--- src/rtl/uart_pkg.sv ---
// uart_pkg: shared definitions for the memory-mapped UART.
//   - register offsets within the block (word aligned)
//   - STATUS register bit positions
//   - uart_state_t, the state type used by both the TX and RX FSMs
//   - clamp_div(): lowest usable clocks-per-bit value
package uart_pkg;

    localparam logic [3:0] UART_TXDATA = 4'h0;
    localparam logic [3:0] UART_RXDATA = 4'h4;
    localparam logic [3:0] UART_STATUS = 4'h8;
    localparam logic [3:0] UART_DIV    = 4'hC;

    localparam int ST_TX_FULL   = 0;
    localparam int ST_TX_EMPTY  = 1;
    localparam int ST_RX_VALID  = 2;
    localparam int ST_RX_OVR    = 3;
    localparam int ST_TX_BUSY   = 4;
    localparam int ST_TX_OVF    = 5;
    localparam int ST_FRAME_ERR = 6;

    typedef enum logic [1:0] {
        S_IDLE  = 2'd0,
        S_START = 2'd1,
        S_DATA  = 2'd2,
        S_STOP  = 2'd3
    } uart_state_t;

    // A divisor below 2 would leave no room for the mid-bit RX sample.
    function automatic logic [15:0] clamp_div(input logic [15:0] v);
        return (v < 16'd2) ? 16'd2 : v;
    endfunction

endpackage

--- src/rtl/mmio_uart_if.sv ---
// mmio_uart_if: CPU data-port slice seen by the UART.
//   i_sel    access targets the UART this cycle
//   i_addr   byte offset within the block (bits [1:0] ignored)
//   i_we     1 = write, 0 = read
//   i_width  access width code (the UART treats every access as a word)
//   i_wdata  write data
//   o_rdata  read data, valid the cycle after the request
interface mmio_uart_if;
    logic        i_sel;
    logic [3:0]  i_addr;
    logic        i_we;
    logic [1:0]  i_width;
    logic [31:0] i_wdata;
    logic [31:0] o_rdata;

    modport master (
        output i_sel, i_addr, i_we, i_width, i_wdata,
        input  o_rdata
    );

    modport slave (
        input  i_sel, i_addr, i_we, i_width, i_wdata,
        output o_rdata
    );
endinterface

--- src/rtl/sync_fifo.sv ---
// sync_fifo: single-clock FIFO with a combinational head output.
//   i_clk, i_rst   clock, asynchronous active-high reset
//   i_push/i_wdata write an entry (ignored when full, unless popping too)
//   i_pop          drop the head entry (ignored when empty)
//   o_rdata        current head entry (stale when empty)
//   o_full/o_empty/o_count occupancy
module sync_fifo #(
    parameter int WIDTH = 8,
    parameter int DEPTH = 8
) (
    input  logic                     i_clk,
    input  logic                     i_rst,
    input  logic                     i_push,
    input  logic [WIDTH-1:0]         i_wdata,
    input  logic                     i_pop,
    output logic [WIDTH-1:0]         o_rdata,
    output logic                     o_full,
    output logic                     o_empty,
    output logic [$clog2(DEPTH):0]   o_count
);
    localparam int AW = $clog2(DEPTH);
    localparam logic [AW:0] FULL_CNT = DEPTH[AW:0];

    logic [WIDTH-1:0] mem_q [DEPTH];
    logic [AW-1:0]    wr_ptr_q, wr_ptr_d;
    logic [AW-1:0]    rd_ptr_q, rd_ptr_d;
    logic [AW:0]      count_q, count_d;
    logic             do_push, do_pop;

    assign o_full  = (count_q == FULL_CNT);
    assign o_empty = (count_q == '0);
    assign o_count = count_q;
    assign o_rdata = mem_q[rd_ptr_q];

    // When full, a push is still taken if the head leaves in the same cycle:
    // the write lands in the slot being vacated.
    assign do_pop  = i_pop && !o_empty;
    assign do_push = i_push && (!o_full || do_pop);

    always_comb begin
        wr_ptr_d = wr_ptr_q;
        rd_ptr_d = rd_ptr_q;
        count_d  = count_q;
        if (do_push) wr_ptr_d = wr_ptr_q + 1'b1;
        if (do_pop)  rd_ptr_d = rd_ptr_q + 1'b1;
        if (do_push && !do_pop)      count_d = count_q + 1'b1;
        else if (!do_push && do_pop) count_d = count_q - 1'b1;
    end

    always_ff @(posedge i_clk or posedge i_rst) begin
        if (i_rst) begin
            wr_ptr_q <= '0;
            rd_ptr_q <= '0;
            count_q  <= '0;
        end else begin
            wr_ptr_q <= wr_ptr_d;
            rd_ptr_q <= rd_ptr_d;
            count_q  <= count_d;
        end
    end

    always_ff @(posedge i_clk) begin
        if (do_push) mem_q[wr_ptr_q] <= i_wdata;
    end

endmodule

--- src/rtl/mmio_uart.sv ---
// mmio_uart: memory-mapped 8N1 UART target on the CPU data port.
//   i_clk, i_rst  clock, asynchronous active-high reset
//   bus           register access port (mmio_uart_if.slave), read data one cycle later
//   o_tx          serial out, idle high, LSB first
//   i_rx          serial in, asynchronous to i_clk
//   o_irq         high while the RX FIFO holds data
//
// Both FSMs use uart_state_t:
//   state   | TX meaning                       | RX meaning
//   S_IDLE  | line high, waiting for a byte    | waiting for a falling edge
//   S_START | driving start bit (DIV cycles)   | waiting to mid-sample start bit
//   S_DATA  | driving data bits 0..7           | sampling data bits 0..7
//   S_STOP  | driving stop bit (DIV cycles)    | waiting to sample stop bit
module mmio_uart
    import uart_pkg::*;
#(
    parameter int          FIFO_DEPTH  = 8,
    parameter logic [15:0] DEFAULT_DIV = 16'd217
) (
    input  logic        i_clk,
    input  logic        i_rst,
    mmio_uart_if.slave  bus,
    output logic        o_tx,
    input  logic        i_rx,
    output logic        o_irq
);
    localparam int CW = $clog2(FIFO_DEPTH) + 1;

    // ---------------- register decode ----------------
    logic [3:0] reg_addr;
    logic       rd_req, wr_req;
    logic       wr_txdata, rd_rxdata, wr_status, wr_div;

    assign reg_addr  = {bus.i_addr[3:2], 2'b00};
    assign rd_req    = bus.i_sel && !bus.i_we;
    assign wr_req    = bus.i_sel && bus.i_we;
    assign wr_txdata = wr_req && (reg_addr == UART_TXDATA);
    assign rd_rxdata = rd_req && (reg_addr == UART_RXDATA);
    assign wr_status = wr_req && (reg_addr == UART_STATUS);
    assign wr_div    = wr_req && (reg_addr == UART_DIV);

    // ---------------- FIFOs ----------------
    logic          tx_push, tx_pop, tx_full, tx_empty;
    logic [7:0]    tx_head;
    logic [CW-1:0] tx_count;
    logic          rx_push, rx_pop, rx_full, rx_empty;
    logic [7:0]    rx_head;
    logic [CW-1:0] rx_count;

    logic [7:0]    rx_shift_q, rx_shift_d;

    sync_fifo #(.WIDTH(8), .DEPTH(FIFO_DEPTH)) u_tx_fifo (
        .i_clk   (i_clk),
        .i_rst   (i_rst),
        .i_push  (tx_push),
        .i_wdata (bus.i_wdata[7:0]),
        .i_pop   (tx_pop),
        .o_rdata (tx_head),
        .o_full  (tx_full),
        .o_empty (tx_empty),
        .o_count (tx_count)
    );

    sync_fifo #(.WIDTH(8), .DEPTH(FIFO_DEPTH)) u_rx_fifo (
        .i_clk   (i_clk),
        .i_rst   (i_rst),
        .i_push  (rx_push),
        .i_wdata (rx_shift_q),
        .i_pop   (rx_pop),
        .o_rdata (rx_head),
        .o_full  (rx_full),
        .o_empty (rx_empty),
        .o_count (rx_count)
    );

    // ---------------- CSR state ----------------
    logic [15:0] div_q, div_d;
    logic        rx_ovr_q, rx_ovr_d;
    logic        tx_ovf_q, tx_ovf_d;
    logic        frame_err_q, frame_err_d;
    logic [31:0] rdata_q, rdata_d;

    // ---------------- TX FSM ----------------
    uart_state_t tx_state_q, tx_state_d;
    logic [15:0] tx_cnt_q, tx_cnt_d;
    logic [15:0] tx_div_q, tx_div_d;
    logic [2:0]  tx_bit_q, tx_bit_d;
    logic [7:0]  tx_shift_q, tx_shift_d;
    logic        tx_out_q, tx_out_d;
    logic        tx_busy;

    assign tx_busy = (tx_state_q != S_IDLE);

    always_comb begin
        tx_state_d = tx_state_q;
        tx_cnt_d   = tx_cnt_q;
        tx_div_d   = tx_div_q;
        tx_bit_d   = tx_bit_q;
        tx_shift_d = tx_shift_q;
        tx_pop     = 1'b0;
        unique case (tx_state_q)
            S_IDLE: begin
                if (!tx_empty) begin
                    tx_pop     = 1'b1;
                    tx_shift_d = tx_head;
                    tx_div_d   = div_q;
                    tx_cnt_d   = div_q - 16'd1;
                    tx_state_d = S_START;
                end
            end
            S_START: begin
                if (tx_cnt_q == '0) begin
                    tx_cnt_d   = tx_div_q - 16'd1;
                    tx_bit_d   = 3'd0;
                    tx_state_d = S_DATA;
                end else begin
                    tx_cnt_d = tx_cnt_q - 16'd1;
                end
            end
            S_DATA: begin
                if (tx_cnt_q == '0) begin
                    tx_cnt_d = tx_div_q - 16'd1;
                    if (tx_bit_q == 3'd7) begin
                        tx_state_d = S_STOP;
                    end else begin
                        tx_bit_d   = tx_bit_q + 3'd1;
                        tx_shift_d = {1'b0, tx_shift_q[7:1]};
                    end
                end else begin
                    tx_cnt_d = tx_cnt_q - 16'd1;
                end
            end
            S_STOP: begin
                if (tx_cnt_q == '0) begin
                    // Chain straight into the next frame so queued bytes
                    // go out with no idle gap.
                    if (!tx_empty) begin
                        tx_pop     = 1'b1;
                        tx_shift_d = tx_head;
                        tx_div_d   = div_q;
                        tx_cnt_d   = div_q - 16'd1;
                        tx_state_d = S_START;
                    end else begin
                        tx_state_d = S_IDLE;
                    end
                end else begin
                    tx_cnt_d = tx_cnt_q - 16'd1;
                end
            end
            default: tx_state_d = S_IDLE;
        endcase
    end

    // Registered line driver: lags the state by one cycle, so a byte written
    // at edge N is popped at N+1 and the start bit appears at N+2.
    always_comb begin
        tx_out_d = 1'b1;
        unique case (tx_state_q)
            S_START: tx_out_d = 1'b0;
            S_DATA:  tx_out_d = tx_shift_q[0];
            default: tx_out_d = 1'b1;
        endcase
    end

    assign tx_push = wr_txdata;

    // ---------------- RX FSM ----------------
    logic        rx_meta_q, rx_sync_q, rx_prev_q;
    uart_state_t rx_state_q, rx_state_d;
    logic [15:0] rx_cnt_q, rx_cnt_d;
    logic [15:0] rx_div_q, rx_div_d;
    logic [2:0]  rx_bit_q, rx_bit_d;
    logic        rx_done_ok, rx_done_bad;

    always_comb begin
        rx_state_d  = rx_state_q;
        rx_cnt_d    = rx_cnt_q;
        rx_div_d    = rx_div_q;
        rx_bit_d    = rx_bit_q;
        rx_shift_d  = rx_shift_q;
        rx_done_ok  = 1'b0;
        rx_done_bad = 1'b0;
        unique case (rx_state_q)
            S_IDLE: begin
                if (rx_prev_q && !rx_sync_q) begin
                    rx_div_d   = div_q;
                    rx_cnt_d   = (div_q >> 1) - 16'd1;
                    rx_state_d = S_START;
                end
            end
            S_START: begin
                if (rx_cnt_q == '0) begin
                    if (rx_sync_q) begin
                        rx_state_d = S_IDLE;
                    end else begin
                        rx_cnt_d   = rx_div_q - 16'd1;
                        rx_bit_d   = 3'd0;
                        rx_state_d = S_DATA;
                    end
                end else begin
                    rx_cnt_d = rx_cnt_q - 16'd1;
                end
            end
            S_DATA: begin
                if (rx_cnt_q == '0) begin
                    rx_shift_d = {rx_sync_q, rx_shift_q[7:1]};
                    rx_cnt_d   = rx_div_q - 16'd1;
                    if (rx_bit_q == 3'd7) rx_state_d = S_STOP;
                    else                  rx_bit_d   = rx_bit_q + 3'd1;
                end else begin
                    rx_cnt_d = rx_cnt_q - 16'd1;
                end
            end
            S_STOP: begin
                if (rx_cnt_q == '0) begin
                    rx_done_ok  = rx_sync_q;
                    rx_done_bad = !rx_sync_q;
                    rx_state_d  = S_IDLE;
                end else begin
                    rx_cnt_d = rx_cnt_q - 16'd1;
                end
            end
            default: rx_state_d = S_IDLE;
        endcase
    end

    assign rx_push = rx_done_ok;
    assign rx_pop  = rd_rxdata && !rx_empty;

    // ---------------- CSR next state ----------------
    logic [31:0] rd_val;

    always_comb begin
        rd_val = 32'd0;
        unique case (reg_addr)
            UART_RXDATA: rd_val = rx_empty ? 32'd0 : {1'b1, 23'd0, rx_head};
            UART_STATUS: begin
                rd_val[ST_TX_FULL]   = tx_full;
                rd_val[ST_TX_EMPTY]  = tx_empty && !tx_busy;
                rd_val[ST_RX_VALID]  = !rx_empty;
                rd_val[ST_RX_OVR]    = rx_ovr_q;
                rd_val[ST_TX_BUSY]   = tx_busy;
                rd_val[ST_TX_OVF]    = tx_ovf_q;
                rd_val[ST_FRAME_ERR] = frame_err_q;
            end
            UART_DIV:    rd_val = {16'd0, div_q};
            default:     rd_val = 32'd0;
        endcase
    end

    always_comb begin
        div_d = div_q;
        if (wr_div) div_d = clamp_div(bus.i_wdata[15:0]);

        // Clear first, then set: a same-cycle event keeps the bit high.
        rx_ovr_d    = rx_ovr_q    && !(wr_status && bus.i_wdata[ST_RX_OVR]);
        tx_ovf_d    = tx_ovf_q    && !(wr_status && bus.i_wdata[ST_TX_OVF]);
        frame_err_d = frame_err_q && !(wr_status && bus.i_wdata[ST_FRAME_ERR]);
        if (rx_done_ok && rx_full && !rx_pop)   rx_ovr_d    = 1'b1;
        if (wr_txdata && tx_full && !tx_pop)    tx_ovf_d    = 1'b1;
        if (rx_done_bad)                        frame_err_d = 1'b1;

        rdata_d = rdata_q;
        if (bus.i_sel) rdata_d = bus.i_we ? 32'd0 : rd_val;
    end

    // ---------------- registers ----------------
    always_ff @(posedge i_clk or posedge i_rst) begin
        if (i_rst) begin
            tx_state_q  <= S_IDLE;
            tx_cnt_q    <= '0;
            tx_div_q    <= DEFAULT_DIV;
            tx_bit_q    <= '0;
            tx_shift_q  <= '0;
            tx_out_q    <= 1'b1;
            rx_meta_q   <= 1'b1;
            rx_sync_q   <= 1'b1;
            rx_prev_q   <= 1'b1;
            rx_state_q  <= S_IDLE;
            rx_cnt_q    <= '0;
            rx_div_q    <= DEFAULT_DIV;
            rx_bit_q    <= '0;
            rx_shift_q  <= '0;
            div_q       <= DEFAULT_DIV;
            rx_ovr_q    <= 1'b0;
            tx_ovf_q    <= 1'b0;
            frame_err_q <= 1'b0;
            rdata_q     <= '0;
        end else begin
            tx_state_q  <= tx_state_d;
            tx_cnt_q    <= tx_cnt_d;
            tx_div_q    <= tx_div_d;
            tx_bit_q    <= tx_bit_d;
            tx_shift_q  <= tx_shift_d;
            tx_out_q    <= tx_out_d;
            rx_meta_q   <= i_rx;
            rx_sync_q   <= rx_meta_q;
            rx_prev_q   <= rx_sync_q;
            rx_state_q  <= rx_state_d;
            rx_cnt_q    <= rx_cnt_d;
            rx_div_q    <= rx_div_d;
            rx_bit_q    <= rx_bit_d;
            rx_shift_q  <= rx_shift_d;
            div_q       <= div_d;
            rx_ovr_q    <= rx_ovr_d;
            tx_ovf_q    <= tx_ovf_d;
            frame_err_q <= frame_err_d;
            rdata_q     <= rdata_d;
        end
    end

    assign o_tx        = tx_out_q;
    assign o_irq       = !rx_empty;
    assign bus.o_rdata = rdata_q;

    logic unused_bits;
    assign unused_bits = ^{bus.i_width, bus.i_addr[1:0], bus.i_wdata[31:16],
                           tx_count, rx_count};

endmodule

--- src/flat_wrapper.sv ---
// flat-port wrapper written by rule: the top's interface ports become plain ports
module mmio_uart_flat import uart_pkg::*;
#(
    parameter int          FIFO_DEPTH  = 8,
    parameter logic [15:0] DEFAULT_DIV = 16'd217
)
  (i_clk, i_rst, o_tx, i_rx, o_irq, bus_i_sel, bus_i_addr, bus_i_we, bus_i_width, bus_i_wdata, bus_o_rdata);
  mmio_uart_if bus_i ();
  input  logic i_clk;
  input  logic i_rst;
  output logic o_tx;
  input  logic i_rx;
  output logic o_irq;
  input wire logic [$bits(bus_i.i_sel)-1:0] bus_i_sel;
  input wire logic [$bits(bus_i.i_addr)-1:0] bus_i_addr;
  input wire logic [$bits(bus_i.i_we)-1:0] bus_i_we;
  input wire logic [$bits(bus_i.i_width)-1:0] bus_i_width;
  input wire logic [$bits(bus_i.i_wdata)-1:0] bus_i_wdata;
  output wire logic [$bits(bus_i.o_rdata)-1:0] bus_o_rdata;
  assign bus_i.i_sel = bus_i_sel;
  assign bus_i.i_addr = bus_i_addr;
  assign bus_i.i_we = bus_i_we;
  assign bus_i.i_width = bus_i_width;
  assign bus_i.i_wdata = bus_i_wdata;
  assign bus_o_rdata = bus_i.o_rdata;
  mmio_uart #(.FIFO_DEPTH(FIFO_DEPTH), .DEFAULT_DIV(DEFAULT_DIV)) u_core (.i_clk(i_clk), .i_rst(i_rst), .bus(bus_i), .o_tx(o_tx), .i_rx(i_rx), .o_irq(o_irq));
endmodule
--- config.mk ---
export PLATFORM = asap7
export DESIGN_NAME = mmio_uart_flat
export DESIGN_NICKNAME = d
export VERILOG_FILES = /design/src/rtl/uart_pkg.sv /design/src/rtl/mmio_uart_if.sv /design/src/rtl/sync_fifo.sv /design/src/rtl/mmio_uart.sv /design/src/flat_wrapper.sv
export SDC_FILE = /design/constraint.sdc
export NUM_CORES = 1
export LEC_CHECK = 0
export BUFFER_PORTS_ARGS = -buffer_cell BUFx4_ASAP7_75t_R
export CAP_MARGIN = 30
export CORE_MARGIN = 2
export CORE_UTILIZATION = 50
export CORNER = TC
export DETAILED_ROUTE_END_ITERATION = 10
export PLACE_DENSITY = 0.69
export SYNTH_ARGS = -nofsm -noshare
export SYNTH_HDL_FRONTEND = slang
export SYNTH_SLANG_ARGS = --single-unit
--- constraint.sdc ---
# times in ps, capacitances in fF
create_clock -name i_clk -period 830 [get_ports i_clk]
set_input_delay 41.5 -clock i_clk [delete_from_list [all_inputs] [get_ports i_clk]]
set_output_delay 41.5 -clock i_clk [all_outputs]
set_load 0.5 [all_outputs]
==> summary.txt, run 1 <==
Status
  • Outcome: completed

Finish
  • Share of cells above drive strength 1: 29.60%
  • Share of the core filled with cells: 55.38%
  • Final nets: 1842
  • Final Cell Area: 243.1 µm²
  • Area delta synth->final: 8.140%
  • Antenna Cells: 0

Placement
  • Placed Instance Area: 230.6 µm²
  • # port buffers: 41
  • Final GP Congestion: 0.5695
  • Dpl hpwl: 3.108 mm

Critical path
  • Startpoint types: flip-flop
  • Max FO, Critical Path: 28
  • Worst-path cell chain: AND5x1 -> AND4x1 -> OAI22x1 -> INVx1 -> OR3x1 -> OA21x2
  • Crit path largest cell delay: 107 ps
  • Setup crit end kind: flip-flop
  • Reg-to-reg critical path endpoint: u_core.rx_cnt_q[3]
  • Worst Setup Path Type: reg -> reg
  • Crit path required time: 912 ps
  • Critical-path top delay cell: OAI22x1
  • Critical Path AT: 573 ps
  • R2R setup slack: 339 ps
  • Worst Reg-to-Reg Cells: 6
  • FF-to-FF Start: u_core.rx_cnt_q[0]

Die
  • Starting Density: 51.21%
  • I/O pin count: 77
  • Die H: 25.20 µm
  • Die Area: 635.1 µm²
  • Die width: 25.20 µm
  • Std cell rows: 77
  • CORE AREA: 439.0 µm²

Synth
  • Synth area leader: DFFASRHQNx1
  • Ys Warns: 1
  • Post-Syn Area per Cell: 0.1380 µm²
  • Synth area leaders: DFFASRHQNx1 25%, DFFHQNx1 17%, AOI21x1 6.8%
  • Gate Count Post-Synth: 1629
  • Synth Register Bits: 278
  • Synth top area share: 25.30%
  • Synthesized cell area: 224.8 µm²
  • Netlist cell types: 41
  • Top_reg_cell synth: DFFASRHQNx1
  • Ys async rst share: 53.96%
  • Register area share after synthesis: 41.90%

Power
  • Power Density: 5332 nW/µm²
  • Power Total: 1.296 mW
  • Worst IR drop on VDD: 1.847 mV
  • Leakage Power: 200.4 nW

Route
  • DRT M2 WL: 1.759 mm
  • Routed Antenna Nets: 0
  • Total number of vias: 15170
  • Drt pass-1 iters: 4
  • Vias/cell: 7.681
  • Final WL: 4.529 mm
  • Wirelength per Cell: 2.293 µm
  • DRC Markers: 0
  • First DRT Iteration DRCs: 307
  • M4 wire length: 371 µm
  • Detail Route M3 WL: 2.297 mm

STA
  • Number of setup violations in the final report: 0
  • RSZ-0062 raised after global routing: no
  • Final hold vios: 0
  • Fmax: 2037 MHz
  • Final min period: 490.9 ps
  • Hold slack: 4.220 ps
  • Setup TNS: 0 ps
  • Worst-margin pin slew: 256.6 ps
  • Slew margin rel.: 19.80%
  • Clock skew: 7.246 ps
  • Pins Over Slew Limit: 0
  • Period utilization: 59.15%

CTS
  • CTS Buffer Depth: 3
  • Clock sink count: 278
  • CTS tree: built
  • Worst-Skew Late Latency: 99 ps
  • CTS H-tree lvls: 2
  • TritonCTS buffer count: 36
  • Clock transition at path regs: 15 ps
  • Root Buffer: BUFx4

Worst hold path
  • Hold Crit Class: in -> async

Global routing
  • Total Routing Usage GR: 8.368%
  • Largest net degree at the start of global routing: 77
  • Grt total ovfl: 0
  • Number of global-route vias before repair: 13520
  • First-pass GRT wire length: 7.096 mm

Run
  • MaxCap Viol Count: 0
-- layout make-up --
type                    count  area [µm²]
flip-flops and latches    278       94.19
tie cells                 165       7.217
well taps                 154       4.491
repair buffers             99       8.544
clock buffers              60       8.515
fillers                  2249       195.9
inverters                 127       5.613
multi-input cells        1090       114.4
clock inverters             2      0.1166
-- logic make-up after synthesis --
family / count (synthesis) / share of synthesized area, %
AOI/OAI and AO/OA: 464 / 22.86
buffers and inverters: 259 / 7.167
xor gates and xnor gates: 74 / 5.280
adders and majority gates: 2 / 0.1816
other: 2 / 0.03892
and+or+nand+nor: 550 / 22.57
DFF: 278 / 41.90
-- critical path, delay by kind of cell (launching register included) --
family / cells / cell delay, ps
AOI/OAI and AO/OA: 2 / 128
buffers and inverters: 1 / 77
DFF: 1 / 80
and+or+nand+nor: 3 / 176
-- worst max-delay path by stage --
stage	start	to	slack, ps
after floorplan	i_rst	u_core.div_q[0]	187
after global placement	u_core.rx_cnt_q[0]	u_core.rx_cnt_q[3]	350
after detailed placement	u_core.rx_cnt_q[0]	u_core.rx_cnt_q[3]	345
after CTS	u_core.rx_cnt_q[0]	u_core.rx_cnt_q[3]	348
after global routing	u_core.rx_cnt_q[0]	u_core.rx_cnt_q[3]	326
final	u_core.rx_cnt_q[0]	u_core.rx_cnt_q[3]	339
-- synthesized netlist by cell type (13+ instances only) --
master / number
DFFASRHQNx1: 150
OAI21x1: 13
NOR2x1: 63
AO32x1: 20
AOI21x1: 131
DFFHQNx1: 128
OA21x2: 71
AND2x2: 122
OR3x1: 53
INVx1: 126
AND3x1: 68
XNOR2x2: 68
OA211x2: 85
NAND2x1: 146
AO21x1: 96
BUFx2: 117
AND4x1: 44
-- per-layer routing --
metal	part of all wire (%)	up-vias	global-route usage, %
M2	39	8551	19.77
M4	8.2	104	1.947
M7	0	-	0
M1	-	5760	-
M5	2.2	0	1.489
M3	51	755	17.40
M6	0	0	0
-- flip-flops by register name, indices dropped and copies added, names as in the netlist, 3 cells and up --
name / count
u_core.u_tx_fifo.mem_q: 64
u_core.u_rx_fifo.rd_ptr_q: 3
u_core.bus.o_rdata: 17
u_core.u_rx_fifo.o_count: 4
u_core.u_tx_fifo.o_count: 4
u_core.u_rx_fifo.wr_ptr_q: 3
u_core.u_tx_fifo.wr_ptr_q: 3
u_core.tx_cnt_q: 16
u_core.tx_shift_q: 8
u_core.tx_div_q: 16
u_core.div_q: 16
u_core.u_rx_fifo.mem_q: 64
u_core.rx_shift_q: 8
u_core.tx_bit_q: 3
u_core.u_tx_fifo.rd_ptr_q: 3
u_core.rx_div_q: 16
u_core.rx_cnt_q: 16
u_core.rx_bit_q: 3
-- cells in the final DEF (no fill, tap or decap), drive strengths merged, types with 10 or more instances in the layout --
cell type and instances:
AO32 20, OAI22 12, OA21 71, NAND2 146
OR4 10, AOI21 131, XNOR2 68, OR3 53
AND3 68, DFFASRHQN 150, INV 129, OAI21 13
BUF 159, OR2 11, TIEHI 150, AND2 122
OA211 85, DFFHQN 128, AO21 101, AO22 12
NOR2 66, AND5 14, TIELO 15, AND4 45
-- what timing repair did --
action | 4_1_cts | 5_1_grt
gates resized for setup | 0 | 0
setup buffers | 0 | 0
hold buffers | 50 | 3
endpoints found under the hold margin | 153 | 21
-- per-stage QoR --
stage | setup WS, ps | cells
after floorplan | 187.0 | 1792
after global placement | 349.8 | 1860
after detailed placement | 345.3 | 1860
after CTS | 347.9 | 1972
after global routing | 325.8 | 1975
final | 339.1 | 1975
-- power breakdown --
| group | internal (mW) | total (mW) | switching [mW] |
|---|---|---|---|
| Clock | 0.188 | 0.330 | 0.142 |
| Sequential | 0.500 | 0.612 | 0.113 |
| Combinational | 0.205 | 0.353 | 0.149 |
Power figures use the tool's default switching activity.
==> run 2: changes to the inputs <==
--- a/config.mk
+++ b/config.mk
@@ -5,13 +5,14 @@
 export SDC_FILE = /design/constraint.sdc
 export NUM_CORES = 1
 export LEC_CHECK = 0
+export ABC_AREA = 1
 export BUFFER_PORTS_ARGS = -buffer_cell BUFx4_ASAP7_75t_R
 export CAP_MARGIN = 30
 export CORE_MARGIN = 2
 export CORE_UTILIZATION = 50
 export CORNER = TC
 export DETAILED_ROUTE_END_ITERATION = 10
-export PLACE_DENSITY = 0.69
+export PLACE_DENSITY = 0.72
 export SYNTH_ARGS = -nofsm -noshare
 export SYNTH_HDL_FRONTEND = slang
 export SYNTH_SLANG_ARGS = --single-unit
==> constraint.sdc (replaced) <==
# times in ps, capacitances in fF
create_clock -name i_clk -period 410 [get_ports i_clk]
set_input_delay 20.5 -clock i_clk [delete_from_list [all_inputs] [get_ports i_clk]]
set_output_delay 20.5 -clock i_clk [all_outputs]
set_load 0.5 [all_outputs]
==> summary.txt, run 2 <==
Status
  • Outcome: completed (unchanged)

Power
  • Logic pwr share: 49.9% (was 27.3%)
  • Power Total: 3.814 mW (was 1.296 mW)
  • Sequential power share: 34.7% (was 47.2%)
  • Power Density: 14540 nW/µm² (was 5332 nW/µm²)
  • Switching power total: 1.518 mW (was 0.4033 mW)
  • Clk pwr share: 15.3% (was 25.5%)
  • Net Sw Frac: 39.79% (was 31.11%)
  • Worst IR drop on VDD: 6.189 mV (was 1.847 mV)
  • Internal power: 2.296 mW (was 0.8926 mW)
  • Leakage Power: 200.7 nW (was 200.4 nW)

Synth
  • Post-Syn Area per Cell: 0.1295 µm² (was 0.1380 µm²)
  • Synthesized cell area: 240.4 µm² (was 224.8 µm²)
  • Synth area leader: DFFASRHQNx1 (unchanged)
  • Register area share after synthesis: 39.17% (was 41.90%)
  • Most frequent cells after synthesis: 270 x INVx1, 257 x AO21x1, 182 x NOR2x1 (was 150 x DFFASRHQNx1, 146 x NAND2x1, 131 x AOI21x1)
  • Synth top area share: 23.65% (was 25.30%)
  • Synth area leaders: DFFASRHQNx1 24%, DFFHQNx1 16%, AO21x1 9.4% (was DFFASRHQNx1 25%, DFFHQNx1 17%, AOI21x1 6.8%)
  • Count leader, synth: INVx1 (was DFFASRHQNx1)
  • Synth Register Bits: 278 (unchanged)
  • Ys Warns: 1 (unchanged)
  • Netlist cell types: 44 (was 41)
  • Gate Count Post-Synth: 1856 (was 1629)
  • Ys async rst share: 53.96% (unchanged)
  • Top_reg_cell synth: DFFASRHQNx1 (unchanged)

Finish
  • Most frequent cells in the layout: 269 x INVx1, 257 x AO21x1, 181 x NOR2x1 (was 150 x DFFASRHQNx1, 150 x TIEHIx1, 146 x NAND2x1)
  • Share of the core filled with cells: 55.51% (was 55.38%)
  • Area delta synth->final: 9.053% (was 8.140%)
  • Share of cells above drive strength 1: 21.07% (was 29.60%)
  • Antenna Cells: 0 (unchanged)
  • Final nets: 2119 (was 1842)
  • Commonest non-fill, non-tap cell in the layout: INVx1

Placement
  • # port buffers: 41 (unchanged)
  • Final GP Congestion: 0.5680 (was 0.5695)
  • Dpl hpwl: 3.384 mm (was 3.108 mm)

Critical path
  • Critical Path AT: 466 ps (was 573 ps)
  • Startpoint types: flip-flop (unchanged)
  • Worst Setup Path Type: reg -> reg (unchanged)
  • FF-to-FF Start: u_core.rx_cnt_q[0] (unchanged)
  • Worst Reg-to-Reg Cells: 12 (was 6)
  • Origin of the worst setup path: u_core.rx_cnt_q[0] (unchanged)
  • Setup crit end kind: flip-flop (unchanged)
  • Crit path required time: 478 ps (was 912 ps)
  • Max FO, Critical Path: 4 (was 28)

Die
  • Die H: 25.93 µm (was 25.20 µm)
  • Die Area: 672.3 µm² (was 635.1 µm²)
  • I/O pin count: 77 (unchanged)
  • Std cell rows: 80 (was 77)
  • Starting Density: 50.90% (was 51.21%)
  • CORE AREA: 472.4 µm² (was 439.0 µm²)
  • Die width: 25.93 µm (was 25.20 µm)

STA
  • Period utilization: 97.10% (was 59.15%)
  • Fmax: 2512 MHz (was 2037 MHz)
  • Setup TNS: 0 ps (unchanged)
  • Number of setup violations in the final report: 0 (unchanged)
  • Final min period: 398.1 ps (was 490.9 ps)
  • Worst-margin pin slew: 204.1 ps (was 256.6 ps)
  • Final hold vios: 0 (unchanged)
  • Pins Over Slew Limit: 0 (unchanged)
  • Slew margin rel.: 36.23% (was 19.80%)
  • Clock skew: 9.554 ps (was 7.246 ps)

Worst hold path
  • WHS Path Cells: 4
  • Hold_sp: bus_i_wdata[0]
  • Hold Crit Class: in -> reg (was in -> async)

CTS
  • TritonCTS buffer count: 17 (was 36)
  • Clock transition at path regs: 17 ps (was 15 ps)
  • Worst-Skew Late Latency: 88 ps (was 99 ps)
  • Root Buffer: BUFx8 (was BUFx4)
  • CTS H-tree lvls: 1 (was 2)
  • Clock sink count: 278 (unchanged)
  • CTS Buffer Depth: 3 (unchanged)
  • CTS tree: built (unchanged)

Route
  • Drt pass-1 iters: 4 (unchanged)
  • DRT M2 WL: 1.882 mm (was 1.759 mm)
  • Wirelength per Cell: 2.100 µm (was 2.293 µm)
  • First DRT Iteration DRCs: 328 (was 307)
  • DRC Markers: 0 (unchanged)
  • Final WL: 4.713 mm (was 4.529 mm)
  • M4 wire length: 429 µm (was 371 µm)
  • Total number of vias: 16170 (was 15170)
  • Routed Antenna Nets: 0 (unchanged)
  • Detail Route M3 WL: 2.335 mm (was 2.297 mm)
  • Vias/cell: 7.206 (was 7.681)

Global routing
  • Grt total ovfl: 0 (unchanged)
  • Total Routing Usage GR: 8.217% (was 8.368%)
  • Number of global-route vias before repair: 14540 (was 13520)
  • First-pass GRT wire length: 7.435 mm (was 7.096 mm)
  • Largest net degree at the start of global routing: 68 (was 77)

Run
  • MaxCap Viol Count: 0 (unchanged)
-- run 2: cell count changes in the layout (fill, tap and decap cells not counted), sizes merged, moves of 48 or more --
cell and change:
AND2 -78, AO21 +156, AOI21 -109, INV +153, NAND3 +73, NOR2 +120, OA21 +48, OA211 -81
XNOR2 -58
-- run 2: worst paths after layout --
kind,to,slack (ps)
worst max-delay path,u_core.u_rx_fifo.o_count[2],12
worst min-delay path,u_core.u_tx_fifo.mem_q[5][0],3
worst max register to register,u_core.u_rx_fifo.o_count[2],12
worst min register to register,u_core.rx_sync_q,48
max in group asynchronous,u_core.div_q[8],274
min in group asynchronous,u_core.tx_ovf_q,11
-- run 2: logic make-up after synthesis --
family	after synthesis	synth area share, %
buffers and inverters	401	9.654
adders and majority gates	2	0.1698
xor gates and xnor gates	58	3.869
and+or+nand+nor	589	24.68
DFF	278	39.17
other	2	0.03638
AOI/OAI and AO/OA	526	22.42
-- run 2: cell type report --
class / count / area [µm²]
fillers: 2475 / 210.2
multi-input cells: 1175 / 123.0
flip-flops and latches: 278 / 94.19
repair buffers: 161 / 14.59
inverters: 276 / 12.26
tie cells: 165 / 7.217
clock buffers: 23 / 5.832
well taps: 160 / 4.666
clock inverters: 6 / 0.4374
-- run 2: critical path, cell delays in order (launching register included) --
cell and delay [ps]:
DFFASRHQNx1 76, NAND2x2 27, NOR2x2 22, NAND2x2 23
NOR2x1 16, AND3x1 27, NAND3x1 27, NOR3x1 34
FAx1 48, INVx1 16, AND3x1 21, AOI21x1 14
XOR2x2 24
-- run 2: timing repair --
action,4_1_cts,5_1_grt
pin swaps,0,5
setup buffers,0,16
hold endpoints to repair,130,0
setup endpoints to repair,1,67
hold buffers,46,0
resized for setup,1,3
-- run 2: stage by stage --
step                instance area (µm²)  setup slack (ps)  hold slack, ps  cells
finish                            262.2             11.88           2.904   2244
global route                      262.2            -2.343          0.3496   2244
CTS                               260.6             2.548          0.2192   2228
detailed placement                251.0             1.828           33.11   2153
global placement                  251.0             7.317           33.05   2153
floorplan                         247.6             21.57           10.12   2019
-- run 2: power by group through the flow --
| stage | clock, mW | sequential, mW | combinational, mW |
|---|---|---|---|
| 2_1_floorplan | 0 | 1.30 | 1.70 |
| 3_3_place_gp | 0 | 1.34 | 1.85 |
| 3_5_place_dp | 0 | 1.35 | 1.87 |
| 4_1_cts | 0.591 | 1.33 | 1.88 |
| 5_1_grt | 0.615 | 1.34 | 2.00 |
| 6_report | 0.585 | 1.32 | 1.90 |
-- run 2: metal layers --
layer	part of all wire (%)	vias to the layer above	track usage, %
M1	-	6284	-
M2	40	9062	20.50
M3	50	758	16.73
M4	9.1	67	1.547
M5	1.4	0	1.068
M6	0	0	0
M7	0	-	0
==> run 3: changes to the inputs <==
--- a/config.mk
+++ b/config.mk
@@ -13,6 +13,7 @@
 export CORNER = TC
 export DETAILED_ROUTE_END_ITERATION = 10
 export PLACE_DENSITY = 0.72
+export REMOVE_ABC_BUFFERS = 1
 export SYNTH_ARGS = -nofsm -noshare
 export SYNTH_HDL_FRONTEND = slang
 export SYNTH_SLANG_ARGS = --single-unit
==> summary.txt, run 3 (same netlist as run 2, synthesis figures left out) <==
Status
  • Outcome: completed (unchanged)

CTS
  • Clock transition at path regs: 17 ps (about the same)
  • CTS Buffer Depth: 3 (unchanged)
  • Clock sink count: 278 (unchanged)
  • Root Buffer: BUFx8 (unchanged)
  • CTS tree: built (unchanged)
  • Worst-Skew Late Latency: 91 ps (was 88 ps)
  • TritonCTS buffer count: 17 (unchanged)
  • CTS H-tree lvls: 1 (unchanged)

Route
  • Drt pass-1 iters: 4 (unchanged)
  • DRC Markers: 0 (unchanged)
  • Total number of vias: 16350 (was 16170)
  • Wirelength per Cell: 2.105 µm (was 2.100 µm)
  • Final WL: 4.762 mm (was 4.713 mm)
  • Vias/cell: 7.227 (was 7.206)
  • Routed Antenna Nets: 0 (unchanged)
  • First DRT Iteration DRCs: 360 (was 328)

Placement
  • Final GP Congestion: 0.5704 (was 0.5680)
  • Dpl hpwl: 3.333 mm (was 3.384 mm)
  • # port buffers: 41 (unchanged)

Finish
  • Area delta synth->final: 10.01% (was 9.053%)
  • Commonest non-fill, non-tap cell in the layout: INVx1 (unchanged)
  • Most frequent cells in the layout: 269 x INVx1, 257 x AO21x1, 181 x NOR2x1 (unchanged)
  • Share of the core filled with cells: 55.99% (was 55.51%)
  • Antenna Cells: 0 (unchanged)
  • Final nets: 2136 (was 2119)
  • Fill cell count: 2439 (was 2475)
  • Share of cells above drive strength 1: 21.74% (was 21.07%)

STA
  • Clock skew: 9.796 ps (was 9.554 ps)
  • Final hold vios: 0 (unchanged)
  • Worst-margin pin slew: 183.0 ps (was 204.1 ps)
  • Slew margin rel.: 42.83% (was 36.23%)
  • Final min period: 399.2 ps (was 398.1 ps)
  • Fmax: 2505 MHz (was 2512 MHz)
  • Pins Over Slew Limit: 0 (unchanged)
  • Number of setup violations in the final report: 0 (unchanged)
  • Setup TNS: 0 ps (unchanged)
  • Period utilization: 97.36% (was 97.10%)

Die
  • Die H: 25.93 µm (unchanged)
  • Starting Density: 50.90% (unchanged)
  • I/O pin count: 77 (unchanged)
  • Die Area: 672.3 µm² (unchanged)
  • CORE AREA: 472.4 µm² (unchanged)
  • Die width: 25.93 µm (unchanged)
  • Std cell rows: 80 (unchanged)

Critical path
  • Startpoint types: flip-flop (unchanged)
  • Crit path required time: 474 ps (was 478 ps)
  • Reg-to-reg critical path endpoint: u_core.u_rx_fifo.o_count[3] (was u_core.u_rx_fifo.o_count[2])
  • R2R setup slack: 11 ps (was 12 ps)
  • Setup crit end kind: flip-flop (unchanged)
  • Max FO, Critical Path: 4 (unchanged)
  • Critical Path AT: 464 ps (was 466 ps)
  • FF-to-FF Start: u_core.rx_cnt_q[0] (unchanged)
  • Worst Reg-to-Reg Cells: 12 (unchanged)
  • Worst Setup Path Type: reg -> reg (unchanged)

Power
  • Power Density: 14730 nW/µm² (was 14540 nW/µm²)
  • Worst IR drop on VDD: 8.700 mV (was 6.189 mV)
  • Leakage Power: 203.2 nW (was 200.7 nW)

Global routing
  • Number of global-route vias before repair: 14590 (was 14540)
  • Total Routing Usage GR: 8.289% (was 8.217%)
  • Grt total ovfl: 0 (unchanged)
  • First-pass GRT wire length: 7.506 mm (was 7.435 mm)
  • Largest net degree at the start of global routing: 68 (unchanged)

Run
  • MaxCap Viol Count: 0 (unchanged)

Worst hold path
  • Hold Crit Class: in -> reg (unchanged)
  • Hold path endpoint: u_core.tx_ovf_q (was u_core.u_tx_fifo.mem_q[5][0])
  • Hold_sp: bus_i_addr[2] (was bus_i_wdata[0])
  • WHS Path Cells: 5 (was 4)
[run 3: cell types whose count changed in the layout (fill, tap and decap cells not counted), moves of 2 or more]
| cell | delta |
|---|---|
| BUFx2 | +11 |
| BUFx3 | +6 |
| BUFx4f | +3 |
| BUFx10 | +2 |
| BUFx24 | +2 |
| BUFx6f | -2 |
| BUFx8 | -2 |
| INVx4 | -2 |
[run 3: layout make-up]
type | count | area (µm²) | share of cell area, %
Timing Repair Buffer | 178 | 15.89 | 6.008
Inverter | 276 | 12.25 | 4.630
Sequential cell | 278 | 94.19 | 35.61
Clock inverter | 5 | 0.6998 | 0.2646
Clock buffer | 25 | 6.590 | 2.491
Multi-Input combinational cell | 1175 | 123.0 | 46.51
Tap cell | 160 | 4.666 | 1.764
Tie cell | 165 | 7.217 | 2.728
[run 3: repair_timing]
action	CTS	global route
pin swaps	1	10
gates resized for setup	0	2
hold buffers	57	0
setup endpoints to repair	1	73
hold endpoints to repair	123	0
setup buffers	2	17
[run 3: worst max-delay path by stage]
stage,depth (start not counted),to,from,slack (ps)
floorplan,1,u_core.div_q[0],i_rst,-212
global placement,12,u_core.u_tx_fifo.mem_q[1][7],u_core.tx_cnt_q[0],6
detailed placement,12,u_core.u_tx_fifo.mem_q[3][6],u_core.tx_cnt_q[0],-0.4
CTS,12,u_core.u_rx_fifo.o_count[3],u_core.rx_cnt_q[0],-0.5
global route,13,u_core.u_tx_fifo.o_count[2],u_core.tx_cnt_q[0],-0.02
finish,12,u_core.u_rx_fifo.o_count[3],u_core.rx_cnt_q[0],11
[run 3: report_power, final]
group	internal [mW]	switching (mW)	leakage, nW
Combinational	0.900	1.04	140
Clock	0.343	0.296	10.7
Sequential	1.11	0.202	52.8
[run 3: critical path, cell delays in order, from the launching register on]
cell,delay (ps)
DFFASRHQNx1,74
NAND2x2,27
NOR2x2,19
NAND2x2,20
NOR2x1,16
AND3x1,28
NAND3x1,34
NOR3x1,34
FAx1,39
BUFx3,29
OAI21x1,10
XOR2x2,29
OAI21x1,11
[run 3: layer usage]
metal	global-route usage [%]	wire (µm)	part of all wire, %
M7	0	0	0
M6	0	0	0
M5	0.9568	68	1.4
M4	1.947	490	10
M3	16.73	2337	49
M2	20.62	1866	39
[run 3: through the flow]
step	hold WS [ps]	setup slack [ps]	cell area (µm²)	instances	total power, mW
2_1_floorplan	10.12	-212.0	236.6	1894	2.916
3_3_place_gp	33.14	5.924	251.3	2156	3.202
3_5_place_dp	33.11	-0.3515	251.3	2156	3.226
4_1_cts	3.220	-0.5331	262.9	2245	3.870
5_1_grt	2.420	-0.02248	264.5	2262	4.030
6_report	6.231	10.84	264.5	2262	3.895
